### src/rtl/engine_cmd_router.sv
// Command router: steers ingress packets to engines by ID field,
// merges engine responses back with packet-level round-robin.
module engine_cmd_router #(
  parameter int NUM_ENG     = 4,
  parameter int DAT_BYTS    = 8,
  parameter int ENG_SEL_LSB = 24,
  parameter int ENG_BITS    = $clog2(NUM_ENG),
  localparam int DAT_BITS   = DAT_BYTS * 8
) (
  input  logic                        i_clk,
  input  logic                        i_rst,
  input  logic [DAT_BITS-1:0]         i_rx_dat,
  input  logic                        i_rx_val,
  input  logic                        i_rx_sop,
  input  logic                        i_rx_eop,
  output logic                        o_rx_rdy,
  input  logic [NUM_ENG-1:0]          i_eng_enb,
  output logic [DAT_BITS-1:0]         o_eng_dat,
  output logic                        o_eng_sop,
  output logic                        o_eng_eop,
  output logic [NUM_ENG-1:0]          o_eng_val,
  input  logic [NUM_ENG-1:0]          i_eng_rdy,
  input  logic [NUM_ENG*DAT_BITS-1:0] i_rsp_dat,
  input  logic [NUM_ENG-1:0]          i_rsp_val,
  input  logic [NUM_ENG-1:0]          i_rsp_sop,
  input  logic [NUM_ENG-1:0]          i_rsp_eop,
  output logic [NUM_ENG-1:0]          o_rsp_rdy,
  output logic [DAT_BITS-1:0]         o_tx_dat,
  output logic                        o_tx_val,
  output logic                        o_tx_sop,
  output logic                        o_tx_eop,
  input  logic                        i_tx_rdy,
  output logic [15:0]                 o_drop_cnt,
  output logic                        o_drop_pls
);

  localparam logic [1:0] IDLE = 2'd0;
  localparam logic [1:0] FWD  = 2'd1;
  localparam logic [1:0] DROP = 2'd2;

  localparam logic [0:0] ARB  = 1'b0;
  localparam logic [0:0] LOCK = 1'b1;

  localparam logic [7:0] NUM_ENG8 = 8'(NUM_ENG);

  logic [1:0]          ist_q, ist_d;
  logic [ENG_BITS-1:0] sel_q, sel_d;
  logic [15:0]         cnt_q;
  logic                pls_q;

  logic [7:0]          id;
  logic [ENG_BITS-1:0] eid;
  logic                id_ok;
  logic [ENG_BITS-1:0] cur;
  logic                fwd;
  logic                rdy;
  logic                drop_evt;

  assign id    = i_rx_dat[ENG_SEL_LSB +: 8];
  assign eid   = id[ENG_BITS-1:0];
  assign id_ok = (id < NUM_ENG8) && i_eng_enb[eid];

  always_comb begin
    ist_d    = ist_q;
    sel_d    = sel_q;
    cur      = sel_q;
    fwd      = 1'b0;
    rdy      = 1'b0;
    drop_evt = 1'b0;
    unique case (ist_q)
      IDLE: begin
        if (i_rx_val) begin
          if (i_rx_sop && id_ok) begin
            cur = eid;
            fwd = 1'b1;
            rdy = i_eng_rdy[eid];
            if (rdy) begin
              sel_d = eid;
              if (!i_rx_eop) ist_d = FWD;
            end
          end else begin
            // bad ID, disabled engine, or stray beat: swallow it
            rdy      = 1'b1;
            drop_evt = 1'b1;
            if (i_rx_sop && !i_rx_eop) ist_d = DROP;
          end
        end
      end
      FWD: begin
        fwd = 1'b1;
        rdy = i_eng_rdy[sel_q];
        if (i_rx_val && rdy && i_rx_eop) ist_d = IDLE;
      end
      DROP: begin
        rdy = 1'b1;
        if (i_rx_val && i_rx_eop) ist_d = IDLE;
      end
      default: ist_d = IDLE;
    endcase
  end

  assign o_rx_rdy  = rdy;
  assign o_eng_dat = i_rx_dat;
  assign o_eng_sop = i_rx_sop;
  assign o_eng_eop = i_rx_eop;

  always_comb begin
    o_eng_val = '0;
    for (int k = 0; k < NUM_ENG; k++) begin
      o_eng_val[k] = fwd && i_rx_val && (cur == ENG_BITS'(k));
    end
  end

  always_ff @(posedge i_clk or posedge i_rst) begin
    if (i_rst) begin
      ist_q <= IDLE;
      sel_q <= '0;
      cnt_q <= '0;
      pls_q <= 1'b0;
    end else begin
      ist_q <= ist_d;
      sel_q <= sel_d;
      pls_q <= drop_evt;
      if (drop_evt && cnt_q != 16'hFFFF) cnt_q <= cnt_q + 16'd1;
    end
  end

  assign o_drop_cnt = cnt_q;
  assign o_drop_pls = pls_q;

  logic [0:0]          est_q, est_d;
  logic [ENG_BITS-1:0] ptr_q, ptr_d;
  logic [ENG_BITS-1:0] gnt_q, gnt_d;
  logic                cand;
  logic [ENG_BITS-1:0] cidx;
  logic [ENG_BITS-1:0] g;
  logic [ENG_BITS-1:0] nxt;
  logic                act;
  logic                tx_xfer;

  // first sop-valid engine at or after ptr, wrapping
  always_comb begin
    int j;
    cand = 1'b0;
    cidx = '0;
    j    = 0;
    for (int i = 0; i < NUM_ENG; i++) begin
      j = int'(ptr_q) + i;
      if (j >= NUM_ENG) j = j - NUM_ENG;
      if (!cand && i_rsp_val[j] && i_rsp_sop[j]) begin
        cand = 1'b1;
        cidx = ENG_BITS'(j);
      end
    end
  end

  assign g   = (est_q == LOCK) ? gnt_q : cidx;
  assign act = (est_q == LOCK) || cand;
  assign nxt = (g == ENG_BITS'(NUM_ENG - 1)) ? '0 : g + 1'b1;

  always_comb begin
    o_tx_dat  = '0;
    o_tx_val  = 1'b0;
    o_tx_sop  = 1'b0;
    o_tx_eop  = 1'b0;
    o_rsp_rdy = '0;
    for (int k = 0; k < NUM_ENG; k++) begin
      if (act && g == ENG_BITS'(k)) begin
        o_tx_dat     = i_rsp_dat[k*DAT_BITS +: DAT_BITS];
        o_tx_val     = i_rsp_val[k];
        o_tx_sop     = i_rsp_sop[k];
        o_tx_eop     = i_rsp_eop[k];
        o_rsp_rdy[k] = i_tx_rdy;
      end
    end
  end

  assign tx_xfer = o_tx_val && i_tx_rdy;

  always_comb begin
    est_d = est_q;
    ptr_d = ptr_q;
    gnt_d = gnt_q;
    if (tx_xfer) begin
      if (o_tx_eop) begin
        ptr_d = nxt;
        est_d = ARB;
      end else if (est_q == ARB) begin
        gnt_d = g;
        est_d = LOCK;
      end
    end
  end

  always_ff @(posedge i_clk or posedge i_rst) begin
    if (i_rst) begin
      est_q <= ARB;
      ptr_q <= '0;
      gnt_q <= '0;
    end else begin
      est_q <= est_d;
      ptr_q <= ptr_d;
      gnt_q <= gnt_d;
    end
  end

endmodule

### config.mk
export PLATFORM = ihp-sg13g2
export DESIGN_NAME = engine_cmd_router
export DESIGN_NICKNAME = d
export VERILOG_FILES = /design/src/rtl/engine_cmd_router.sv
export SDC_FILE = /design/constraint.sdc
export NUM_CORES = 1
export LEC_CHECK = 0
export BUFFER_PORTS_ARGS = -buffer_cell sg13g2_buf_2
export CORE_MARGIN = 30
export CORE_UTILIZATION = 37
export CTS_CLUSTER_DIAMETER = 40
export CTS_CLUSTER_SIZE = 7
export DETAILED_ROUTE_END_ITERATION = 8
export PLACE_DENSITY_LB_ADDON = 0.12
export SLEW_MARGIN = 20
export SYNTH_ARGS = -nofsm -noshare
export SYNTH_HDL_FRONTEND = slang
export SYNTH_SLANG_ARGS = --single-unit
### constraint.sdc
create_clock -name i_clk -period 2.05 [get_ports i_clk]
set_input_delay 0.3075 -clock i_clk [delete_from_list [all_inputs] [get_ports i_clk]]
set_output_delay 0.3075 -clock i_clk [all_outputs]
set_load 0.02 [all_outputs]
==> impl_metrics.toml, run 1 <==
[clocking]
cts_tree = "done"
path_clk_slew_ns = 0.04
cts_buffer_depth = 2
root_buffer = "buf_4"
cts_hold_buf = 0
insertion_delay_ns = 0.19
clock-sinks = 26
cts_buffers = 5
htreeDepth = 2

[detailed_routing]
first_pass_iters = 5
postRouteAntennaNets = 0
routed_via_density = 5.805
num_vias = 5358
drc = 0
wl_metal2_um = 16880
wl_metal4_um = 2284
wl_per_cell_um = 38.04
drt-initial-drc-count = 478
wirelength_um = 35110
metal3_length_um = 15760

[die]
rows = 35
die_w_um = 193.2
die_h_um = 193.2
fp.dieArea_sq_um = 37330
io_pins = 505
core_sq_um = 17590
taps = 0
initial_utilization = 0.3733

[synthesis]
yosysSeqAreaShare = 0.1941
synthTopCellsByArea = "mux2_1, dfrbpq_1, nand2_1"
synth_top_area_cell = "mux2_1"
syn_area_sq_um = 6566
synthFlopType = "dfrbpq_1"
synth_cell_types = 35
syn_avg_cell_area_sq_um = 12.03
synth_seq_cells = 26
yosysWarningCount = 1
syn_nets = 892
syn_inst = 546
synth_top_cell_area_share = 0.1963

[min_path]
worstHoldStart = "ist_q[1]$_DFFE_PP0P_"
worstHoldPathCells = 1
holdPathEnd = "ist_q[0]$_DFFE_PP0P_"
hold_path_class = "register to register"

[sta]
slew_viol_final = 0
hold_violations = 0
worst_pin_slew_ns = 0.3232
drv_fanout = 0
grt_setup_unrepaired = "yes"
fin_crit_sh = 0.9743
min_period_ns = 1.997
max_freq_mhz = 500.7
relSlewSlack = 0.8711
setup_viol = 0
skew_ns = 0.002468
fin_ws_ns = 0.05271

[global_route]
antenna_found_initial = 0
grt_max_degree = 9
grt_pass1_vias = 5266
grt_pass1_wl_um = 46100
overflow = 0
grtUsageTotal = 0.1181

[worst_setup_path]
r2r_end = "ptr_q[0]$_DFFE_PP0P_"
end_kind = "output pin"
slowest_stage = "a22oi_1"
crit_arrival_ns = 1.69
path_delay_family = "buffers and inverters"
crit_chain = "buf_8 -> buf_1 -> nand3b_1 -> a21o_1 -> nand3_1 -> a22oi_1 -> buf_4 -> buf_1 -> buf_1 -> mux2_1 -> a22oi_1 -> nand2_1 -> buf_2"
worstReg2RegStart = "ptr_q[0]$_DFFE_PP0P_"
critPathLaunchType = "input pin"
cp_common_cell = "buf_1"
r2r_setup_slack_ns = 0.23
reg2reg_depth = 11
required_ns = 1.74
criticalPathCategory = "input pin to output pin"
timing.critical_path.buf_inv = 6
max_stage_delay_ns = 0.17
worstPathMaxFanout = 5

[pwr]
vdd_drop_max_uv = 30430
pwr-share-seq = 0.134
power_density_nw_per_um2 = 658.7
swShare = 0.4684
power_frac_clock = 0.028
p_int_mw = 3.631
total_leakage_power_nw = 523.1
power_mw = 6.830
pwr-share-comb = 0.838
p_switching_mw = 3.199

[cells_and_area]
stdcell_count = 923
syn_to_final_growth_pct = 57.92
drive_gt1_frac = 0.4940
utilization = 0.5895
fin_nets = 1269
antenna_cells = 0

[place]
gp_congestion = 0.6501
place_ws_ns = -0.01875
dp_cells = 888
hpwlAfterDp_um = 31760
port_buffers = 392

[run]
cap_violations = 0

[run_status]
status = "completed"
==> synthesized netlist by cell type (7+ instances only) <==
cell type / count
nand2_1: 145
buf_1: 97
a22oi_1: 73
mux2_1: 71
dfrbpq_1: 26
nor2_1: 18
nand3_1: 17
inv_1: 15
a21oi_1: 9
xnor2_1: 9
and2_1: 7
==> worst max-delay path by stage <==
| stage | start | endpoint | slack (ns) | cells past startpoint |
|---|---|---|---|---|
| global route | ptr_q[1]$_DFFE_PP0P_ | o_tx_dat[2] | -0.05 | 11 |
| floorplan | i_rsp_val[2] | o_tx_dat[35] | 0.07 | 12 |
| CTS | ptr_q[0]$_DFFE_PP0P_ | o_tx_dat[10] | 0.009 | 11 |
| global placement | i_rsp_val[2] | ptr_q[0]$_DFFE_PP0P_ | 0.01 | 12 |
| detailed placement | i_rsp_val[3] | o_tx_dat[56] | -0.02 | 12 |
| finish | i_rsp_val[2] | o_tx_dat[28] | 0.05 | 13 |
==> repair_timing <==
item                       CTS  global route
setup endpoints to repair   17            74
setup buffers                0            28
pin swaps                    0            19
resized for setup            6            42
==> stage by stage <==
stage	hold slack (ns)	setup TNS [ns]	area, sq um
floorplan	0.2445	0	6566
global route	0.2919	-0.7264	10370
CTS	0.2740	0	9918
detailed placement	0.2614	-0.07157	9820
global placement	0.2609	0	9820
finish	0.2694	0	10370
==> power groups by stage <==
stage                     registers [mW]  clock network, mW  logic, mW
after detailed placement           0.918                  0       5.20
after global routing               0.926              0.221       6.11
final                              0.914              0.192       5.72
after floorplan                    0.928                  0       3.15
after global placement             0.913                  0       5.15
after CTS                          0.909              0.201       5.24
==> flip-flops by register name, indices dropped and copies added, names as in the netlist <==
| name | cells |
|---|---|
| o_drop_pls | 1 |
| ist_q | 2 |
| est_q | 1 |
| gnt_q | 2 |
| ptr_q | 2 |
| o_drop_cnt | 16 |
| sel_q | 2 |
==> metal layers <==
metal / up-vias / part of all wire / GRT usage
Metal1: 2615 / - / -
Metal2: 2493 / 0.48 / 0.2808
Metal3: 242 / 0.45 / 0.1828
Metal4: 8 / 0.065 / 0.01840
Metal5: - / 0.0054 / 0.002569
==> cell type report <==
type | instances | area, sq um
clock inverter | 2 | 10.89
clock buffer | 5 | 72.58
inverter | 15 | 81.65
multi-input combinational | 401 | 4422
sequential | 26 | 1279
fill | 1037 | 7221
timing repair buffer | 474 | 4503
==> cell usage in the layout, fill, tap and decap left out, types with 3 or more instances in the layout <==
cell type and n:
nor2_2 3, nand3b_1 3, nor2b_1 3, buf_8 11, a221oi_1 5, a21oi_1 9, and3_1 3, buf_4 13
a22oi_1 73, o21ai_1 4, nand3_1 17, nand4_1 5, nor2_1 16, and2_1 6, nand2_2 3, dfrbpq_1 23
buf_1 40, mux2_1 71, buf_2 413, xnor2_1 9, xor2_1 5, nand2_1 143, mux4_1 3, inv_1 17
dfrbpq_2 3, nor3_1 5
==> kinds of logic (layout without fill, tap and decap cells) <==
| logic type | count (synthesis) | count (layout) | synth area share |
|---|---|---|---|
| multiplexers | 74 | 74 | 0.2137 |
| flip-flops | 26 | 26 | 0.1941 |
| XOR/XNOR | 14 | 14 | 0.03096 |
| buffers and inverters | 119 | 496 | 0.1355 |
| AND/OR/NAND/NOR | 219 | 219 | 0.2704 |
| AO/OA/AOI/OAI | 94 | 94 | 0.1555 |
Note: power is estimated with default switching activity, not from simulation.
==> run 2, diff against run 1 <==
--- a/config.mk
+++ b/config.mk
@@ -5,9 +5,10 @@
 export SDC_FILE = /design/constraint.sdc
 export NUM_CORES = 1
 export LEC_CHECK = 0
+export ABC_AREA = 1
 export BUFFER_PORTS_ARGS = -buffer_cell sg13g2_buf_2
 export CORE_MARGIN = 30
-export CORE_UTILIZATION = 37
+export CORE_UTILIZATION = 31
 export CTS_CLUSTER_DIAMETER = 40
 export CTS_CLUSTER_SIZE = 7
 export DETAILED_ROUTE_END_ITERATION = 8
==> constraint.sdc (replaced) <==
create_clock -name i_clk -period 1.7 [get_ports i_clk]
set_input_delay 0.255 -clock i_clk [delete_from_list [all_inputs] [get_ports i_clk]]
set_output_delay 0.255 -clock i_clk [all_outputs]
set_load 0.02 [all_outputs]
==> run 2 against run 1 <==
  * The flow now finishes with violations (negative setup slack)
  * Hold slack gained 0.022 ns
  * Die area grew 5.1%
  * Cell count grew 6.5%
  * Clock-buffer cell count is the same
  * Highest routed layer unchanged
==> impl_metrics.toml, run 2 <==
[synthesis]
yosysSeqAreaShare = 0.2158
synth_compound_area_frac = 0.2777
yosys.area_share.simple = 0.3049
synthTopCellsByArea = "a22oi_1, dfrbpq_1, nand2_1"
muxShareOfSynthArea = 0.006148
synth_top_area_cell = "a22oi_1"
syn_inst = 550
syn_area_sq_um = 5908
synth_seq_cells = 26
synth.most_common_cell = "nand2_1"
synthFlopType = "dfrbpq_1"
yosysWarningCount = 1
syn_nets = 896
synth_cell_types = 31
synth_top_cell_area_share = 0.2408
synth_commonest_cells = "nand2_1, a22oi_1, buf_1, nand3_1, inv_1"
syn_avg_cell_area_sq_um = 10.74
synth_comb_area_leader = "simple AND/OR/NAND/NOR gates"
synth_xor_xnor_area_share = 0.03443

[min_path]
hold_path_class = "register to register"

[sta]
grt_setup_unrepaired = "yes"
skew_ns = 0.004007
hold_ws_ns = 0.2918
slew_viol_final = 0
max_freq_mhz = 477.7
min_period_ns = 2.093
hold_violations = 0
drv_fanout = 0
worst_pin_slew_ns = 0.1875
fin_ws_ns = -0.3935
setup_viol = 76
fin_crit_sh = 1.231
relSlewSlack = 0.9252

[place]
dp_cells = 950
hpwlAfterDp_um = 35660
port_buffers = 392
place_area_sq_um = 9910
place_ws_ns = -0.2828
gp_congestion = 0.7782

[global_route]
grt_pass1_wl_um = 52960
grt_pass1_vias = 5824
grt_max_degree = 9
overflow = 0
grtUsageTotal = 0.1285
antenna_found_initial = 0

[cells_and_area]
antenna_cells = 0
drive_gt1_frac = 0.5768
final_area_sq_um = 11810
nFillCells = 978
final_common_cell = "buf_2"
syn_to_final_growth_pct = 99.94
stdcell_count = 983
fin_nets = 1329
final_cell_mix = "buf_2, a22oi_1, buf_8, nand2_2, nand2_1"
largest_register_ff_count = 16

[detailed_routing]
routed_via_density = 6.163
postRouteAntennaNets = 0
num_vias = 6058
wl_per_cell_um = 41.57
wirelength_um = 40860
drc = 0
drt-initial-drc-count = 555
metal3_length_um = 18940
first_pass_iters = 5
routed.top_layer = "Metal5"
wl_metal4_um = 3174
wl_metal2_um = 17890

[clocking]
root_buffer = "buf_4"
cts_buffers = 5
cts_buffer_depth = 2
clock-sinks = 26
cts_tree = "done"
insertion_delay_ns = 0.19
cts_hold_buf = 0
path_clk_slew_ns = 0.05
htreeDepth = 2

[die]
taps = 0
die_h_um = 198.0
die_w_um = 198.0
initial_utilization = 0.3151
rows = 36
io_pins = 505
fp.dieArea_sq_um = 39220
core_sq_um = 18750

[run_status]
violations = "negative setup slack"
status = "finished with violations"

[worst_setup_path]
crit_arrival_ns = 1.84
required_ns = 1.44
end_kind = "output pin"
criticalPathCategory = "register to output pin"
r2r_setup_slack_ns = -0.25
worstPathMaxFanout = 6
critPathLaunchType = "register"

[run]
cap_violations = 0
==> run 2: cell types whose count changed after synthesis, moves of 5 or more <==
cell	before	now
buf_1	97	72
buf_2	3	24
and2_1	7	1
a22oi_1	73	131
inv_1	15	27
a221oi_1	5	0
nand3_1	17	30
mux2_1	71	2
nand2_1	145	139
nor2_1	18	25
==> run 2: worst paths after layout <==
path                                 startpoint                   endpoint  cells past startpoint
min in group asynchronous                 i_rst  o_drop_cnt[1]$_DFFE_PP0P_                      2
setup reg to reg           ptr_q[0]$_DFFE_PP0P_       ptr_q[1]$_DFFE_PP0P_                     18
hold reg to reg            gnt_q[0]$_DFFE_PP0P_       gnt_q[0]$_DFFE_PP0P_                      2
hold / removal             gnt_q[0]$_DFFE_PP0P_       gnt_q[0]$_DFFE_PP0P_                      2
setup / recovery           ptr_q[0]$_DFFE_PP0P_               o_tx_dat[22]                     14
max in group asynchronous                 i_rst  o_drop_cnt[7]$_DFFE_PP0P_                      4
==> run 2: worst max-delay path, stage by stage, from the launching register on <==
cell      delay, ns
dfrbpq_2       0.21
xnor2_1        0.17
nand3_1        0.13
nand2_2        0.06
nand4_1        0.14
buf_2          0.12
nand2_2        0.04
nand2_2        0.05
buf_2          0.08
nor2_2         0.14
buf_8          0.14
buf_8          0.09
a22oi_1        0.09
nand2_1        0.06
buf_2          0.11
==> run 2: what timing repair did <==
action                                  4_1_cts  5_1_grt
pin swaps                                    61       58
resized for setup                           138       77
setup buffers                                21       11
endpoints found under the setup margin       76       81
endpoints found under the hold margin         0        0
==> run 2: cells by family (layout without fill, tap and decap cells) <==
logic type             Yosys count  after routing
AO/OA/AOI/OAI                  154            154
buffers and inverters          128            561
AND/OR/NAND/NOR                226            226
XOR/XNOR                        14             14
flip-flops                      26             26
multiplexers                     2              2
==> run 2: final cells by class <==
class | count | area (sq um) | share of cell area
clock buffer | 5 | 72.58 | 0.006144
sequential | 26 | 1276 | 0.1080
inverter | 30 | 186.9 | 0.01582
multi-input combinational | 396 | 4010 | 0.3395
clock inverter | 2 | 10.89 | 0.0009217
timing repair buffer | 524 | 6256 | 0.5296
==> run 2: per-layer routing <==
metal | track usage | vias up
Metal1 | - | 2769
Metal4 | 0.02089 | 45
Metal5 | 0.009409 | -
Metal2 | 0.2805 | 2852
Metal3 | 0.2109 | 392
==> run 2: metrics by stage <==
| stage | setup TNS (ns) | utilization |
|---|---|---|
| final | -24.37 | 0.6301 |
| after detailed placement | -16.97 | 0.5286 |
| after global placement | -11.57 | 0.5286 |
| after global routing | -34.68 | 0.6301 |
| after CTS | -22.57 | 0.5998 |
| after floorplan | 0 | - |
Power of run 2 is left out: the tool's default activity adds up to more than one toggle a clock period on the data nets, which glitch-free logic cannot reach.
